### config.mk
export PLATFORM = asap7
export DESIGN_NAME = multi_bit_adder
export DESIGN_NICKNAME = d
export VERILOG_FILES = /design/src/rtl/multi_bit_adder.sv
export SDC_FILE = /design/constraint.sdc
export NUM_CORES = 1
export LEC_CHECK = 0
export ABC_CLOCK_PERIOD_IN_PS = 740
export BUFFER_PORTS_ARGS = -buffer_cell BUFx4_ASAP7_75t_R
export CAP_MARGIN = 20
export CORE_AREA = 1.2 1.2 5.3 5.5
export CORNER = TC
export CTS_CLUSTER_DIAMETER = 40
export DETAILED_ROUTE_END_ITERATION = 8
export DIE_AREA = 0 0 6.5 6.7
export PLACE_DENSITY = 0.69
export SKIP_CTS_REPAIR_TIMING = 1
export SLEW_MARGIN = 20
export SYNTH_ARGS = -nofsm -noshare
export SYNTH_HDL_FRONTEND = slang
export SYNTH_SLANG_ARGS = --single-unit
export TNS_END_PERCENT = 100
### constraint.sdc
# times in ps, capacitances in fF
create_clock -name clk -period 740 [get_ports clk]
set_input_delay 222 -clock clk [delete_from_list [all_inputs] [get_ports clk]]
set_output_delay 222 -clock clk [all_outputs]
set_load 2 [all_outputs]
### src/rtl/multi_bit_adder.sv
// ---------------------------------------------------------------------------
// multi_bit_adder
//
// Purpose:
//   WIDTH-bit unsigned ripple-carry adder with carry-in and carry-out. The
//   combinational sum is available immediately. A one-cycle registered stage
//   also captures the result together with signed-overflow and zero flags,
//   for synchronous datapath consumers such as ALUs and accumulators.
//
// Parameters:
//   WIDTH        operand and sum width in bits (>= 1)
//
// Ports:
//   clk          system clock, rising edge
//   rst          synchronous reset, active high
//   Data_1       operand A (unsigned)
//   Data_2       operand B (unsigned)
//   Carry_in     carry into bit 0
//   in_valid     capture the current operands into the result register
//   Sum          combinational sum bits
//   Carry_out    combinational carry out of the MSB
//   Sum_q        registered sum
//   Carry_out_q  registered carry out
//   Overflow_q   registered two's-complement overflow
//   Zero_q       registered flag, set when {Carry_out,Sum} == 0
//   out_valid    the registered results are valid this cycle
// ---------------------------------------------------------------------------
module multi_bit_adder #(
  parameter int WIDTH = 4
) (
  input  logic             clk,
  input  logic             rst,
  input  logic [WIDTH-1:0] Data_1,
  input  logic [WIDTH-1:0] Data_2,
  input  logic             Carry_in,
  input  logic             in_valid,
  output logic [WIDTH-1:0] Sum,
  output logic             Carry_out,
  output logic [WIDTH-1:0] Sum_q,
  output logic             Carry_out_q,
  output logic             Overflow_q,
  output logic             Zero_q,
  output logic             out_valid
);

  logic [WIDTH-1:0] sum_bits;
  logic [WIDTH:0]   carry_chain;
  logic             carry;
  logic             overflow;
  logic             zero;

  // Ripple chain of full-adder cells. The running carry is held in a single
  // variable so the chain reads as a straight sequence and does not become a
  // self-referencing vector. Every carry is kept in carry_chain because the
  // overflow flag needs the carry into the MSB as well as the carry out.
  always_comb begin
    sum_bits    = '0;
    carry_chain = '0;
    carry       = Carry_in;
    carry_chain[0] = Carry_in;
    for (int i = 0; i < WIDTH; i++) begin
      sum_bits[i]        = Data_1[i] ^ Data_2[i] ^ carry;
      carry              = (Data_1[i] & Data_2[i]) | (carry & (Data_1[i] ^ Data_2[i]));
      carry_chain[i+1]   = carry;
    end
  end

  assign Sum       = sum_bits;
  assign Carry_out = carry_chain[WIDTH];

  // Signed overflow occurs when the carry into the MSB differs from the carry
  // out of it. When WIDTH is 1, the carry into the MSB is Carry_in itself.
  // The zero flag covers the full WIDTH+1-bit result, so a wrap to zero that
  // produces a carry does not count as zero.
  assign overflow = carry_chain[WIDTH] ^ carry_chain[WIDTH-1];
  assign zero     = ({carry_chain[WIDTH], sum_bits} == '0);

  // Result register. Reset takes priority over a capture. When in_valid is
  // low, the data registers keep their last result and only out_valid drops,
  // so a downstream consumer can still read the previous sum.
  always_ff @(posedge clk) begin
    if (rst) begin
      Sum_q       <= '0;
      Carry_out_q <= 1'b0;
      Overflow_q  <= 1'b0;
      Zero_q      <= 1'b0;
      out_valid   <= 1'b0;
    end else if (in_valid) begin
      Sum_q       <= sum_bits;
      Carry_out_q <= carry_chain[WIDTH];
      Overflow_q  <= overflow;
      Zero_q      <= zero;
      out_valid   <= 1'b1;
    end else begin
      out_valid   <= 1'b0;
    end
  end

endmodule

### asap7_excerpts/config.mk
# Some lines of asap7/config.mk
# The design's config.mk overrides what is set with ?=.
export DONT_USE_CELLS          = *x1p*_ASAP7* *xp*_ASAP7*
export DONT_USE_CELLS          += SDF* ICG*
export IO_PLACER_H             ?= M4
export IO_PLACER_V             ?= M5
export PLACE_DENSITY ?= 0.60
export MIN_ROUTING_LAYER       ?= M2
export MIN_CLK_ROUTING_LAYER   ?= M4
export MAX_ROUTING_LAYER       ?= M7
### asap7_excerpts/tech.lef
# Some lines of asap7/lef/asap7_tech_1x_201209.lef
LAYER M1
  TYPE ROUTING ;
  DIRECTION VERTICAL ;
  PITCH 0.036 ;
  WIDTH 0.018 ;
END M1
LAYER M2
  TYPE ROUTING ;
  DIRECTION HORIZONTAL ;
  WIDTH 0.018 ;
  PITCH 0.045 0.036 ;
END M2
LAYER M3
  TYPE ROUTING ;
  DIRECTION VERTICAL ;
  PITCH 0.036 ;
  WIDTH 0.018 ;
END M3
LAYER M4
  TYPE ROUTING ;
  DIRECTION HORIZONTAL ;
  PITCH 0.048 ;
  WIDTH 0.024 ;
END M4
LAYER M5
  TYPE ROUTING ;
  DIRECTION VERTICAL ;
  PITCH 0.048 ;
  WIDTH 0.024 ;
END M5
LAYER M6
  TYPE ROUTING ;
  DIRECTION HORIZONTAL ;
  PITCH 0.064 ;
  WIDTH 0.032 ;
END M6
LAYER M7
  TYPE ROUTING ;
  DIRECTION VERTICAL ;
  PITCH 0.064 ;
  WIDTH 0.032 ;
  TYPE ROUTING ;
  DIRECTION VERTICAL ;
END M7
# Some lines of asap7/lef/asap7sc7p5t_28_R_1x_220121a.lef
SITE asap7sc7p5t
  CLASS CORE ;
  SIZE 0.054 BY 0.270 ;
END asap7sc7p5t
### asap7_excerpts/setRC.tcl
# Some lines of asap7/setRC.tcl
# Resistance in kohm and capacitance in fF, per um of wire. Final timing uses extracted values instead.
set_layer_rc -layer M2 -resistance 4.62311E-02 -capacitance 1.84542E-01
set_layer_rc -layer M3 -resistance 3.63251E-02 -capacitance 1.53955E-01
set_layer_rc -layer M4 -resistance 2.03083E-02 -capacitance 1.89434E-01
set_layer_rc -layer M5 -resistance 1.93005E-02 -capacitance 1.71593E-01
set_layer_rc -layer M6 -resistance 1.18619E-02 -capacitance 1.76146E-01
set_layer_rc -layer M7 -resistance 1.25311E-02 -capacitance 1.47030E-01
set_wire_rc -signal -resistance 3.23151E-02 -capacitance 1.73323E-01
set_wire_rc -clock -resistance 5.13971E-02 -capacitance 1.44549E-01
### asap7_excerpts/cells.lib
/* An excerpt, not the whole library; the values are those that the flow read. It holds, for a
   selection of cell families, the type with the most instances after synthesis (run 1). It also
   covers part of the worst setup path after layout (run 1). Delay tables are given for some arcs of
   that path, cut to the rows and columns near its slews and loads. Where several tables fit an
   arc's edges, the slowest sets its delay; tables that set no delay on this path are left out.
   Units and nominal conditions, the same in each file, are given once. Everything else is left out.
   */
/* asap7/lib/NLDM/asap7sc7p5t_INVBUF_RVT_TT_nldm_220122.lib.gz */
library (asap7sc7p5t_INVBUF_RVT_TT_nldm_211120) {
  delay_model : table_lookup;
  capacitive_load_unit (1,ff);
  leakage_power_unit : "1pW";
  time_unit : "1ps";
  voltage_unit : "1V";
  nom_temperature : 25;
  nom_voltage : 0.7;
  operating_conditions (PVT_0P7V_25C) {
    process : 1;
    temperature : 25;
    voltage : 0.7;
  }
  lu_table_template (delay_template_7x7_x1) {
    variable_1 : input_net_transition;
    variable_2 : total_output_net_capacitance;
  }
  cell (BUFx4_ASAP7_75t_R) {
    area : 0.10206;
    pin (Y) {
      direction : output;
      function : "A";
      max_capacitance : 184.32;
      timing () {
        related_pin : "A";
        timing_sense : positive_unate;
        timing_type : combinational;
        cell_fall (delay_template_7x7_x1) {
          index_1 ("5, 10, 20, 40, 80, 160");
          index_2 ("2.88, 5.76");
          values ( \
            "26.2343, 29.8807", \
            "27.8941, 31.5193", \
            "31.4725, 35.1102", \
            "38.9116, 42.5448", \
            "50.9699, 54.8296", \
            "67.451, 71.7564" \
          );
        }
      }
    }
    pin (A) {
      direction : input;
      capacitance : 0.538751;
      rise_capacitance : 0.538751;
      fall_capacitance : 0.538594;
    }
  }
  cell (INVx1_ASAP7_75t_R) {
    area : 0.04374;
    leakage_power () {
      value : 51.1588;
    }
    pin (Y) {
      direction : output;
      function : "!A";
      max_capacitance : 46.08;
      timing () {
        related_pin : "A";
        timing_sense : negative_unate;
        timing_type : combinational;
        cell_rise (delay_template_7x7_x1) {
          index_1 ("40, 80, 160");
          index_2 ("1.44, 2.88");
          values ( \
            "20.6986, 28.2361", \
            "28.1233, 38.7407", \
            "38.3047, 53.061" \
          );
        }
        cell_fall (delay_template_7x7_x1) {
          index_1 ("10, 20, 40, 80");
          index_2 ("0.72, 1.44, 2.88");
          values ( \
            "7.71302, 10.1596, 14.8368", \
            "10.1061, 13.3743, 18.4017", \
            "13.269, 17.8226, 24.5832", \
            "17.3575, 23.7179, 33.1966" \
          );
        }
      }
    }
    pin (A) {
      direction : input;
      capacitance : 0.619928;
      rise_capacitance : 0.619928;
      fall_capacitance : 0.619647;
    }
  }
}
/* asap7/lib/NLDM/asap7sc7p5t_OA_RVT_TT_nldm_211120.lib.gz */
library (asap7sc7p5t_OA_RVT_TT_nldm_211120) {
  cell (OA211x2_ASAP7_75t_R) {
    area : 0.11664;
    leakage_power () {
      value : 158.446;
    }
    pin (Y) {
      direction : output;
      function : "(A1 * B * C) + (A2 * B * C)";
      max_capacitance : 92.16;
    }
    pin (A1) {
      direction : input;
      capacitance : 0.488092;
      rise_capacitance : 0.483123;
      fall_capacitance : 0.488092;
    }
    pin (A2) {
      direction : input;
      capacitance : 0.516908;
      rise_capacitance : 0.516651;
      fall_capacitance : 0.516908;
    }
    pin (B) {
      direction : input;
      capacitance : 0.393812;
      rise_capacitance : 0.393812;
      fall_capacitance : 0.387549;
    }
    pin (C) {
      direction : input;
      capacitance : 0.404454;
      rise_capacitance : 0.404454;
      fall_capacitance : 0.395856;
    }
  }
}
/* asap7/lib/NLDM/asap7sc7p5t_SEQ_RVT_TT_nldm_220123.lib */
library (asap7sc7p5t_SEQ_RVT_TT_nldm_220123) {
  cell (DFFHQNx1_ASAP7_75t_R) {
    area : 0.2916;
    leakage_power () {
      value : 229.737;
    }
    pin (QN) {
      direction : output;
      function : "IQN";
      max_capacitance : 46.08;
    }
    pin (CLK) {
      direction : input;
      capacitance : 0.474736;
      rise_capacitance : 0.474467;
      fall_capacitance : 0.474736;
    }
    pin (D) {
      direction : input;
      capacitance : 0.558822;
      rise_capacitance : 0.558822;
      fall_capacitance : 0.555706;
    }
    ff (IQN,IQNN) {
      clocked_on : "CLK";
      next_state : "!D";
    }
  }
}
/* asap7/lib/NLDM/asap7sc7p5t_SIMPLE_RVT_TT_nldm_211120.lib.gz */
library (asap7sc7p5t_SIMPLE_RVT_TT_nldm_211120) {
  lu_table_template (delay_template_7x7_x1) {
    variable_1 : input_net_transition;
    variable_2 : total_output_net_capacitance;
  }
  cell (FAx1_ASAP7_75t_R) {
    area : 0.20412;
    pin (CON) {
      direction : output;
      function : "(!A * !B) + (!A * !CI) + (!B * !CI)";
      max_capacitance : 46.08;
      timing () {
        related_pin : "CI";
        timing_sense : negative_unate;
        timing_type : combinational;
        when : "(A * !B)";
        cell_fall (delay_template_7x7_x1) {
          index_1 ("40, 80");
          index_2 ("0.72, 1.44, 2.88");
          values ( \
            "24.4416, 29.6789, 38.1638", \
            "31.9266, 38.7484, 50.0536" \
          );
        }
      }
      timing () {
        related_pin : "CI";
        timing_sense : negative_unate;
        timing_type : combinational;
        when : "(!A * B)";
        cell_rise (delay_template_7x7_x1) {
          index_1 ("10, 20, 40");
          index_2 ("0.72, 1.44, 2.88, 5.76");
          values ( \
            "20.0723, 25.8776, 37.3081, 60.1437", \
            "23.0903, 28.9828, 40.3977, 63.193", \
            "29.4827, 35.5839, 47.0042, 69.6555" \
          );
        }
      }
    }
    pin (SN) {
      direction : output;
      function : "(A * B * !CI) + (A * !B * CI) + (!A * B * CI) + (!A * !B * !CI)";
      max_capacitance : 46.08;
    }
    pin (A) {
      direction : input;
      capacitance : 1.82696;
      rise_capacitance : 1.82329;
      fall_capacitance : 1.82696;
    }
    pin (B) {
      direction : input;
      capacitance : 1.99671;
      rise_capacitance : 1.99586;
      fall_capacitance : 1.99671;
    }
    pin (CI) {
      direction : input;
      capacitance : 1.49446;
      rise_capacitance : 1.4923;
      fall_capacitance : 1.49446;
    }
  }
  cell (NAND2x1_ASAP7_75t_R) {
    area : 0.08748;
    leakage_power () {
      value : 91.2355;
    }
    pin (Y) {
      direction : output;
      function : "(!A) + (!B)";
      max_capacitance : 46.08;
    }
    pin (A) {
      direction : input;
      capacitance : 0.990183;
      rise_capacitance : 0.990183;
      fall_capacitance : 0.953971;
    }
    pin (B) {
      direction : input;
      capacitance : 0.990331;
      rise_capacitance : 0.988843;
      fall_capacitance : 0.990331;
    }
  }
}
The excerpt's cells in the synthesized netlist (run 1).
Instances and area: INVx1 (number 17, total area 0.744 um^2); DFFHQNx1 (number 8, total area 2.333 um^2); OA211x2 (number 6, total area 0.700 um^2); NAND2x1 (number 6, total area 0.525 um^2); FAx1 (number 4, total area 0.816 um^2); other types (9) (number 11, total area 1.137 um^2); total (number 52, total area 6.255 um^2).

Worst setup path after layout (run 1), arc by arc. With extracted wires. A load is pins plus wire; the timer also models wire resistance, so a delay can differ from the table's value at that load.

Kind: input -> output. Arrival at the input port: 222.0 ps.

Arc by arc: BUFx4 (pins A to Y, transitions fall to fall, wire delay to the input 0.0 ps, input transition 0.1 ps, fanout 1, load 2.05 fF, arc delay 23.5 ps); FAx1 (pins B to CON, transitions fall to rise, wire delay to the input 0.1 ps, input transition 11.6 ps, fanout 1, load 0.64 fF, arc delay 21.9 ps); INVx1 (pins A to Y, transitions rise to fall, wire delay to the input 0.0 ps, input transition 32.7 ps, fanout 1, load 1.54 fF, arc delay 16.6 ps); FAx1 (pins CI to CON, transitions fall to rise, wire delay to the input 0.1 ps, input transition 18.4 ps, fanout 2, load 2.60 fF, arc delay 37.7 ps); FAx1 (pins CI to CON, transitions rise to fall, wire delay to the input 0.1 ps, input transition 63.6 ps, fanout 3, load 2.56 fF, arc delay 42.9 ps); INVx1 (pins A to Y, transitions fall to rise, wire delay to the input 0.1 ps, input transition 53.1 ps, fanout 1, load 1.67 fF, arc delay 24.4 ps); FAx1 (pins CI to SN, transitions rise to fall, wire delay to the input 0.1 ps, input transition 28.4 ps, fanout 2, load 1.32 fF, arc delay 54.8 ps); BUFx4 (pins A to Y, transitions fall to fall, wire delay to the input 0.1 ps, input transition 43.8 ps, fanout 1, load 2.16 fF, arc delay 39.1 ps).

Data arrival time: 483.8 ps. Data required time: 518.0 ps. Path slack: 34.2 ps.

==> flow_summary.yaml, run 1 <==
sta:
  tns_ps: 0
  grt_setup_unrepaired: "no"
  slew_violations: 0
  worstMarginPinSlew_ps: 66.4
  finalHoldViolCount: 0
  setup_violations: 0
  period_minus_slack_ps: 706
  hold_ws_ps: 73.0
  timing.final.crit_share_pct: 95.4
  max_freq_ghz: 1.42
  skew_ps: 0
  relSlewSlack_pct: 79.2
synthesis:
  synth_cell_types: 14
  synthTopCellsByArea: "DFFHQNx1 37%, FAx1 13%, INVx1 12%"
  post-synth-top-count-cell: "INVx1"
  synth_area_um2: 6.26
  ys_ff_latch: 8
  syn_area_per_cell_um2: 0.120
  ys.warnings.count: 1
  async_flop_share_pct: 0
  synthCells: 52
  ys_seq_area_share_pct: 37.3
  yosys.area.top_type: "DFFHQNx1"
  syn_nets: 68
  synth_common_cells: "17 x INVx1, 8 x DFFHQNx1, 6 x NAND2x1, 6 x OA211x2, 4 x FAx1"
  synth_top_area_share_pct: 37.3
  synth_top_flop_cell: "DFFHQNx1"
power:
  p_sw_uw: 10.6
  pwr-share-comb_pct: 37.8
  power_density_mw_per_mm2: 3730
  peakVddDrop_v: 0.000744
  pwr-share-clk_pct: 22.5
  intPower_uw: 25.8
  power_frac_seq_pct: 39.7
  switching_share_pct: 29.0
  leakage_nw: 8.00
cts:
  cts_sinks: 8
  cts_tree: "done"
  cts_made_buffers: 3
  clk_latency_ps: 37
  cts_htree_levels: 1
  clk_pin_slew_ps: 15
  clock_path_buffers: 2
  cts-root-buf: "BUFx2"
grt:
  grt_overflow_total: 0
  grt_first_pass_wirelength_um: 197
  grt_max_degree: 9
  grt_pass1_vias: 521
  grt_usage_pct: 3.66
placed_design:
  port_buffers: 24
  routabilityCongestion: 0.456
  hpwlAfterDp_um: 107
critical_path:
  crit_fanout: 3
  worst-r2r-setup-slack_ps: 629
  startpoint_type: "input port"
  cp.required_ps: 518
  rr_startpoint: "Zero_q"
  critPathCaptureType: "primary output"
  reg2reg_to: "Zero_q"
  worst-setup-path-type: "input port to primary output"
  r2r.worst_path.cells: 2
  crit_arrival_ps: 484
final_layout:
  drive_gt1_share_pct: 49.4
  utilization_pct: 59.4
  syn2layout_area_growth_pct: 55.7
  regArea_um2: 2.33
  nets: 97
  num-fill-cells: 96
  antennaDiodeCount: 0
  multi_input_area_um2: 2.93
hold_path:
  timing.hold.worst_endpoint: "Zero_q"
  hold_path_class: "flop to flop"
  hold_path_depth: 2
  holdCritStartpoint: "Zero_q"
die:
  die_y_um: 6.70
  io_pins: 25
  die_w_um: 6.50
  fp-row-count: 15
  core_area_um2: 16.4
  start_util_pct: 38.1
  die_area_um2: 43.6
route:
  viasPerCell: 4.33
  via_count: 472
  route.final.wire_length_um: 114
  first_pass_iters: 2
  first_iter_violations: 5
  route.detailed.drc: 0
  wire_per_inst_um: 1.05
  ant_nets: 0
run:
  drv_cap: 0
run_status:
  status: "finished, final reports clean"
==> routing by layer <==
metal / wire, um / track usage [%] / up-vias
M5: 10 / 2.88 / 0
M6: 0 / 0 / 0
M1: - / - / 201
M7: 0 / 0 / -
M4: 13 / 2.04 / 16
M2: 38 / 6.01 / 221
M3: 51 / 7.24 / 34
==> power groups by stage <==
stage                     sequential [mW]  combinational, mW  clock, mW
after floorplan                    0.0148            0.00728          0
after global placement             0.0148             0.0139          0
after detailed placement           0.0148             0.0140          0
after CTS                          0.0144             0.0140    0.00828
after global routing               0.0145             0.0145    0.00875
final                              0.0144             0.0138    0.00817
==> worst max-delay path: stages <==
cell   delay, ps
BUFx4         24
FAx1          22
INVx1         17
FAx1          38
FAx1          43
INVx1         24
FAx1          55
BUFx4         39
==> kinds of logic after synthesis <==
group	count (synthesis)	synth area share [%]
flip-flops	8	37.3
AND/OR/NAND/NOR	11	16.1
buffers and inverters	19	15.9
AO/OA/AOI/OAI	10	17.7
adder cells (fa/ha/maj)	4	13.1
==> state kept, by name, indices dropped and copies added, names as in the netlist <==
signal       cells
Carry_out_q      1
Overflow_q       1
Sum_q            4
Zero_q           1
out_valid        1
==> metrics by stage <==
stage	setup slack, ps	area, um2	instances	power, mW
after floorplan	81.9	6.25	52	0.0220
after CTS	31.0	9.74	109	0.0367
after detailed placement	31.4	9.52	106	0.0288
after global placement	38.7	9.52	106	0.0287
final	34.2	9.74	109	0.0363
after global routing	18.9	9.74	109	0.0378
==> cell usage in the layout, fill, tap and decap left out <==
cell      synthesis  routed
AND2x2            1       1
AO21x1            2       2
AOI21x1           1       1
BUFx2             0       3
BUFx3             0       1
BUFx4             0      24
DFFHQNx1          8       8
FAx1              4       4
INVx1            17      17
INVx5             1       1
NAND2x1           6       6
OA211x2           6       6
OAI21x1           1       1
OR2x2             2       2
OR2x4             1       1
OR4x1             1       1
==> final cells by class <==
class                   instances  area share, %
inverters                      18           8.68
well taps                      30           8.98
repair buffers                 25           26.0
flip-flops and latches          8           24.0
clock buffers                   3           2.25
multi-input cells              25           30.1
==> worst max path at each step <==
stage | startpoint | to | slack [ps]
2_1_floorplan | Data_2[0] | Sum[3] | 82
3_3_place_gp | Data_2[0] | Sum[3] | 39
3_5_place_dp | Data_2[0] | Sum[3] | 31
4_1_cts | Data_2[0] | Sum[3] | 31
5_1_grt | Data_2[0] | Sum[3] | 19
6_report | Data_2[0] | Sum[3] | 34
Note: power is estimated with default switching activity, not from simulation.
==> run 2, diff against run 1 <==
--- a/config.mk
+++ b/config.mk
@@ -8,12 +8,13 @@
 export ABC_CLOCK_PERIOD_IN_PS = 740
 export BUFFER_PORTS_ARGS = -buffer_cell BUFx4_ASAP7_75t_R
 export CAP_MARGIN = 20
-export CORE_AREA = 1.2 1.2 5.3 5.5
+export CORE_AREA = 1 1 5.1 5.3
 export CORNER = TC
 export CTS_CLUSTER_DIAMETER = 40
 export DETAILED_ROUTE_END_ITERATION = 8
-export DIE_AREA = 0 0 6.5 6.7
-export PLACE_DENSITY = 0.69
+export DIE_AREA = 0 0 6.1 6.3
+export PLACE_DENSITY = 0.78
+export SETUP_SLACK_MARGIN = 40.0
 export SKIP_CTS_REPAIR_TIMING = 1
 export SLEW_MARGIN = 20
 export SYNTH_ARGS = -nofsm -noshare
==> run 2 against run 1 <==
Final cell count is 1.8% higher. Utilization grew 2.5 points. Power is 1.7% higher. Die area shrank 12%. Critical endpoint unchanged. Largest cell class is now non-clock buffers.
==> flow_summary.yaml, run 2 (synthesis results as in run 1) <==
critical_path:
  cp_common_cell: "FAx1"
  cp.required_ps: 518
  cp_slowest_stage_delay_ps: 57
  critPathCaptureType: "primary output"
  worst-setup-path-type: "input port to primary output"
  crit_fanout: 3
  cp_slowest_cell: "FAx1"
  startpoint_type: "input port"
  path_cells: "BUFx12f > FAx1 > INVx1 > FAx1 > FAx1 > INVx1 > FAx1 > BUFx5"
  crit_arrival_ps: 468
cts:
  cts_htree_levels: 1
  clk_latency_ps: 37
  cts_sinks: 8
  clk_pin_slew_ps: 14
  cts_made_buffers: 3
  cts-root-buf: "BUFx2"
  cts_tree: "done"
  clock_path_buffers: 2
sta:
  skew_ps: 0
  grt_setup_unrepaired: "yes"
  timing.final.crit_share_pct: 93.2
  relSlewSlack_pct: 69.8
  slew_violations: 0
  setup_violations: 0
  hold_ws_ps: 73.3
  setup_slack_ps: 50.5
  finalHoldViolCount: 0
  worstMarginPinSlew_ps: 96.6
  period_minus_slack_ps: 690
  tns_ps: 0
  max_freq_ghz: 1.45
placed_design:
  routabilityCongestion: 0.457
  port_buffers: 24
  hpwlAfterDp_um: 103
  place_inst: 105
  post-place-ws_ps: 29.0
grt:
  grt_pass1_vias: 513
  grt_usage_pct: 4.08
  grt_overflow_total: 0
  grt_max_degree: 9
  grt_first_pass_wirelength_um: 192
route:
  wl_m2_um: 31
  viasPerCell: 4.45
  via_count: 494
  top_layer_used: "M5"
  first_pass_iters: 2
  ant_nets: 0
  first_iter_violations: 8
  route.m3.wl_um: 55
  wl_m4_um: 12
  route.final.wire_length_um: 112
  route.detailed.drc: 0
  wire_per_inst_um: 1.01
die:
  start_util_pct: 38.1
  fp-row-count: 15
  die_area_um2: 38.4
  io_pins: 25
  core_area_um2: 16.4
  die_w_um: 6.10
  die_y_um: 6.30
power:
  leakage_nw: 8.63
  peakVddDrop_v: 0.00105
  power_density_mw_per_mm2: 3640
final_layout:
  num-fill-cells: 94
  regMostFlops: "Sum_q"
  utilization_pct: 61.9
  antennaDiodeCount: 0
  largest_reg_flops: 4
  nets: 99
  final_cells: 111
  layout_commonest_cell: "BUFx4"
  drive_gt1_share_pct: 50.6
  syn2layout_area_growth_pct: 62.2
  layout_common_cells: "20 x BUFx4, 17 x INVx1, 8 x DFFHQNx1, 6 x NAND2x1, 6 x OA211x2"
hold_path:
  hold_path_class: "flop to flop"
run:
  drv_cap: 0
run_status:
  status: "finished, final reports clean"
-- run 2: cell count changes in the layout (fill, tap and decap cells not counted) --
cell / change
BUFx4f: +1
BUFx12f: +1
BUFx5: +1
BUFx6f: +1
BUFx3: +2
BUFx4: -4
-- run 2: where the power goes --
group          switching (mW)  internal, mW
clock                 0.00394       0.00413
sequential           0.000427        0.0140
combinational         0.00617       0.00830
total                  0.0105        0.0264
-- run 2: stage by stage --
step                total power [mW]  area (um2)
floorplan                     0.0220        6.25
finish                        0.0370        10.1
detailed placement            0.0283        9.43
global placement              0.0282        9.43
global route                  0.0382        10.1
CTS                           0.0361        9.65
-- run 2: worst max-delay path, delay by kind of cell --
family	cells	cell delay (ps)
adders and majority gates	4	153
buffers and inverters	4	91
-- run 2: worst paths after layout --
kind | from | to | slack (ps) | cells after the start
worst max register to register | Zero_q | Zero_q | 629 | 2
worst max-delay path | Carry_in | Sum[3] | 50 | 8
worst min-delay path | Zero_q | Zero_q | 73 | 2
worst min register to register | Zero_q | Zero_q | 73 | 2
-- run 2: final cells by class --
| class | instances | area [um2] | share of cell area (%) |
|---|---|---|---|
| Timing Repair Buffer | 27 | 2.95 | 29.0 |
| Multi-Input combinational cell | 25 | 2.93 | 28.9 |
| Sequential cell | 8 | 2.33 | 23.0 |
| Tap cell | 30 | 0.875 | 8.62 |
| Inverter | 18 | 0.846 | 8.33 |
| Clock buffer | 3 | 0.219 | 2.16 |
-- run 2: per-layer routing --
layer  up-vias  global-route usage, %
M5           0                   4.57
M1         205                      -
M4          19                   1.61
M6           0                      0
M3          35                   7.65
M2         235                   6.39
M7           -                      0
==> run 3, diff against run 2 <==
--- a/config.mk
+++ b/config.mk
@@ -13,7 +13,7 @@
 export CTS_CLUSTER_DIAMETER = 40
 export DETAILED_ROUTE_END_ITERATION = 8
 export DIE_AREA = 0 0 6.1 6.3
-export PLACE_DENSITY = 0.78
+export PLACE_DENSITY = 0.7
 export SETUP_SLACK_MARGIN = 40.0
 export SKIP_CTS_REPAIR_TIMING = 1
 export SLEW_MARGIN = 20
==> run 3 against run 2 <==
Clock power increased by 1%. Count of clock-buffer cells in the layout is the same. Maximum frequency fell by 0.51%. Hold slack about the same. Power fell by 0.32%. Critical path type unchanged. Largest cell class is now multi-input combinational cells. Die area unchanged.
==> flow_summary.yaml, run 3 (synthesis results as in run 1) <==
run_status:
  status: "finished, final reports clean"
route:
  viasPerCell: 4.48
  first_pass_iters: 2
  route.detailed.drc: 0
  via_count: 493
  route.final.wire_length_um: 112
  wire_per_inst_um: 1.02
  first_iter_violations: 7
  ant_nets: 0
grt:
  grt_pass1_vias: 502
  grt_max_degree: 9
  grt_first_pass_wirelength_um: 205
  grt_usage_pct: 4.36
  grt_overflow_total: 0
sta:
  slew_violations: 0
  timing.final.crit_share_pct: 93.7
  grt_setup_unrepaired: "yes"
  worstMarginPinSlew_ps: 88.3
  max_freq_ghz: 1.44
  skew_ps: 0
  finalHoldViolCount: 0
  period_minus_slack_ps: 693
  relSlewSlack_pct: 72.4
  tns_ps: 0
  setup_violations: 0
cts:
  cts_sinks: 8
  clk_pin_slew_ps: 15
  cts_tree: "done"
  cts_htree_levels: 1
  clk_latency_ps: 37
  clock_path_buffers: 2
  cts-root-buf: "BUFx2"
  cts_made_buffers: 3
final_layout:
  layout_commonest_cell: "BUFx4"
  regMostFlops: "Sum_q"
  nets: 98
  drive_gt1_share_pct: 50.0
  num-fill-cells: 94
  layout_common_cells: "20 x BUFx4, 17 x INVx1, 8 x DFFHQNx1, 6 x NAND2x1, 6 x OA211x2"
  final_cells: 110
  utilization_pct: 61.3
  largest_reg_flops: 4
  syn2layout_area_growth_pct: 60.8
  antennaDiodeCount: 0
die:
  io_pins: 25
  die_area_um2: 38.4
  die_y_um: 6.30
  core_area_um2: 16.4
  die_w_um: 6.10
  start_util_pct: 38.1
  fp-row-count: 15
placed_design:
  hpwlAfterDp_um: 99.8
  routabilityCongestion: 0.457
  port_buffers: 24
  place_inst: 105
hold_path:
  hold_path_depth: 2
  hold_path_class: "flop to flop"
power:
  p_sw_uw: 10.6
  pwr-share-clk_pct: 22.2
  peakVddDrop_v: 0.000842
  power_density_mw_per_mm2: 3660
  intPower_uw: 26.3
  power_frac_seq_pct: 39.2
  pwr-share-comb_pct: 38.6
  leakage_nw: 8.53
  power_uw: 36.9
  switching_share_pct: 28.7
critical_path:
  startpoint_type: "input port"
  r2r.worst_path.cells: 2
  worst-setup-path-type: "input port to primary output"
  cpLargestDelayFamily: "adder cells"
  cp_slowest_stage_delay_ps: 57
  crit_arrival_ps: 471
  worst-path-buf-inv: 4
  critPathCaptureType: "primary output"
  cp_slowest_cell: "FAx1"
  cp.required_ps: 518
  crit_fanout: 3
  crit_cells: 8
  path_cells: "BUFx12f > FAx1 > INVx1 > FAx1 > FAx1 > INVx1 > FAx1 > BUFx5"
  cp_common_cell: "FAx1"
run:
  drv_cap: 0
-- run 3: cell type report --
cell class	instances	area [um2]	share of cell area, %
Multi-Input combinational cell	25	2.93	29.1
Timing Repair Buffer	26	2.86	28.4
Sequential cell	8	2.33	23.2
Tap cell	30	0.875	8.70
Inverter	18	0.846	8.41
Clock buffer	3	0.219	2.17
-- run 3: final timing paths --
kind / start / end / slack (ps)
setup / recovery: Carry_in / Sum[3] / 47
hold / removal: Zero_q / Zero_q / 73
setup reg to reg: Zero_q / Zero_q / 629
hold reg to reg: Zero_q / Zero_q / 73
-- run 3: tightest hold or removal path, stage by stage, from the launching register on --
cell and delay (ps):
DFFHQNx1 51, OR2x4 27, AOI21x1 8
-- run 3: power by group through the flow --
stage / clock [mW] / combinational (mW) / sequential (mW)
finish: 0.00819 / 0.0142 / 0.0144
global route: 0.00887 / 0.0150 / 0.0145
CTS: 0.00829 / 0.0135 / 0.0144
detailed placement: 0 / 0.0135 / 0.0148
global placement: 0 / 0.0134 / 0.0148
floorplan: 0 / 0.00728 / 0.0148
-- run 3: routing by layer --
layer | track usage, % | wire length [um] | vias to the layer above
M1 | - | - | 203
M4 | 1.83 | 13 | 18
M2 | 8.48 | 36 | 240
M6 | 0 | 0 | 0
M3 | 7.49 | 50 | 32
M7 | 0 | 0 | -
M5 | 3.92 | 12 | 0
-- run 3: per-stage QoR --
step | area, um2 | setup WS, ps | hold slack, ps
floorplan | 6.25 | 81.9 | 70.1
global placement | 9.43 | 32.3 | 71.7
detailed placement | 9.43 | 30.1 | 72.8
CTS | 9.65 | 30.0 | 73.4
global route | 10.1 | 32.6 | 76.9
finish | 10.1 | 46.9 | 73.2
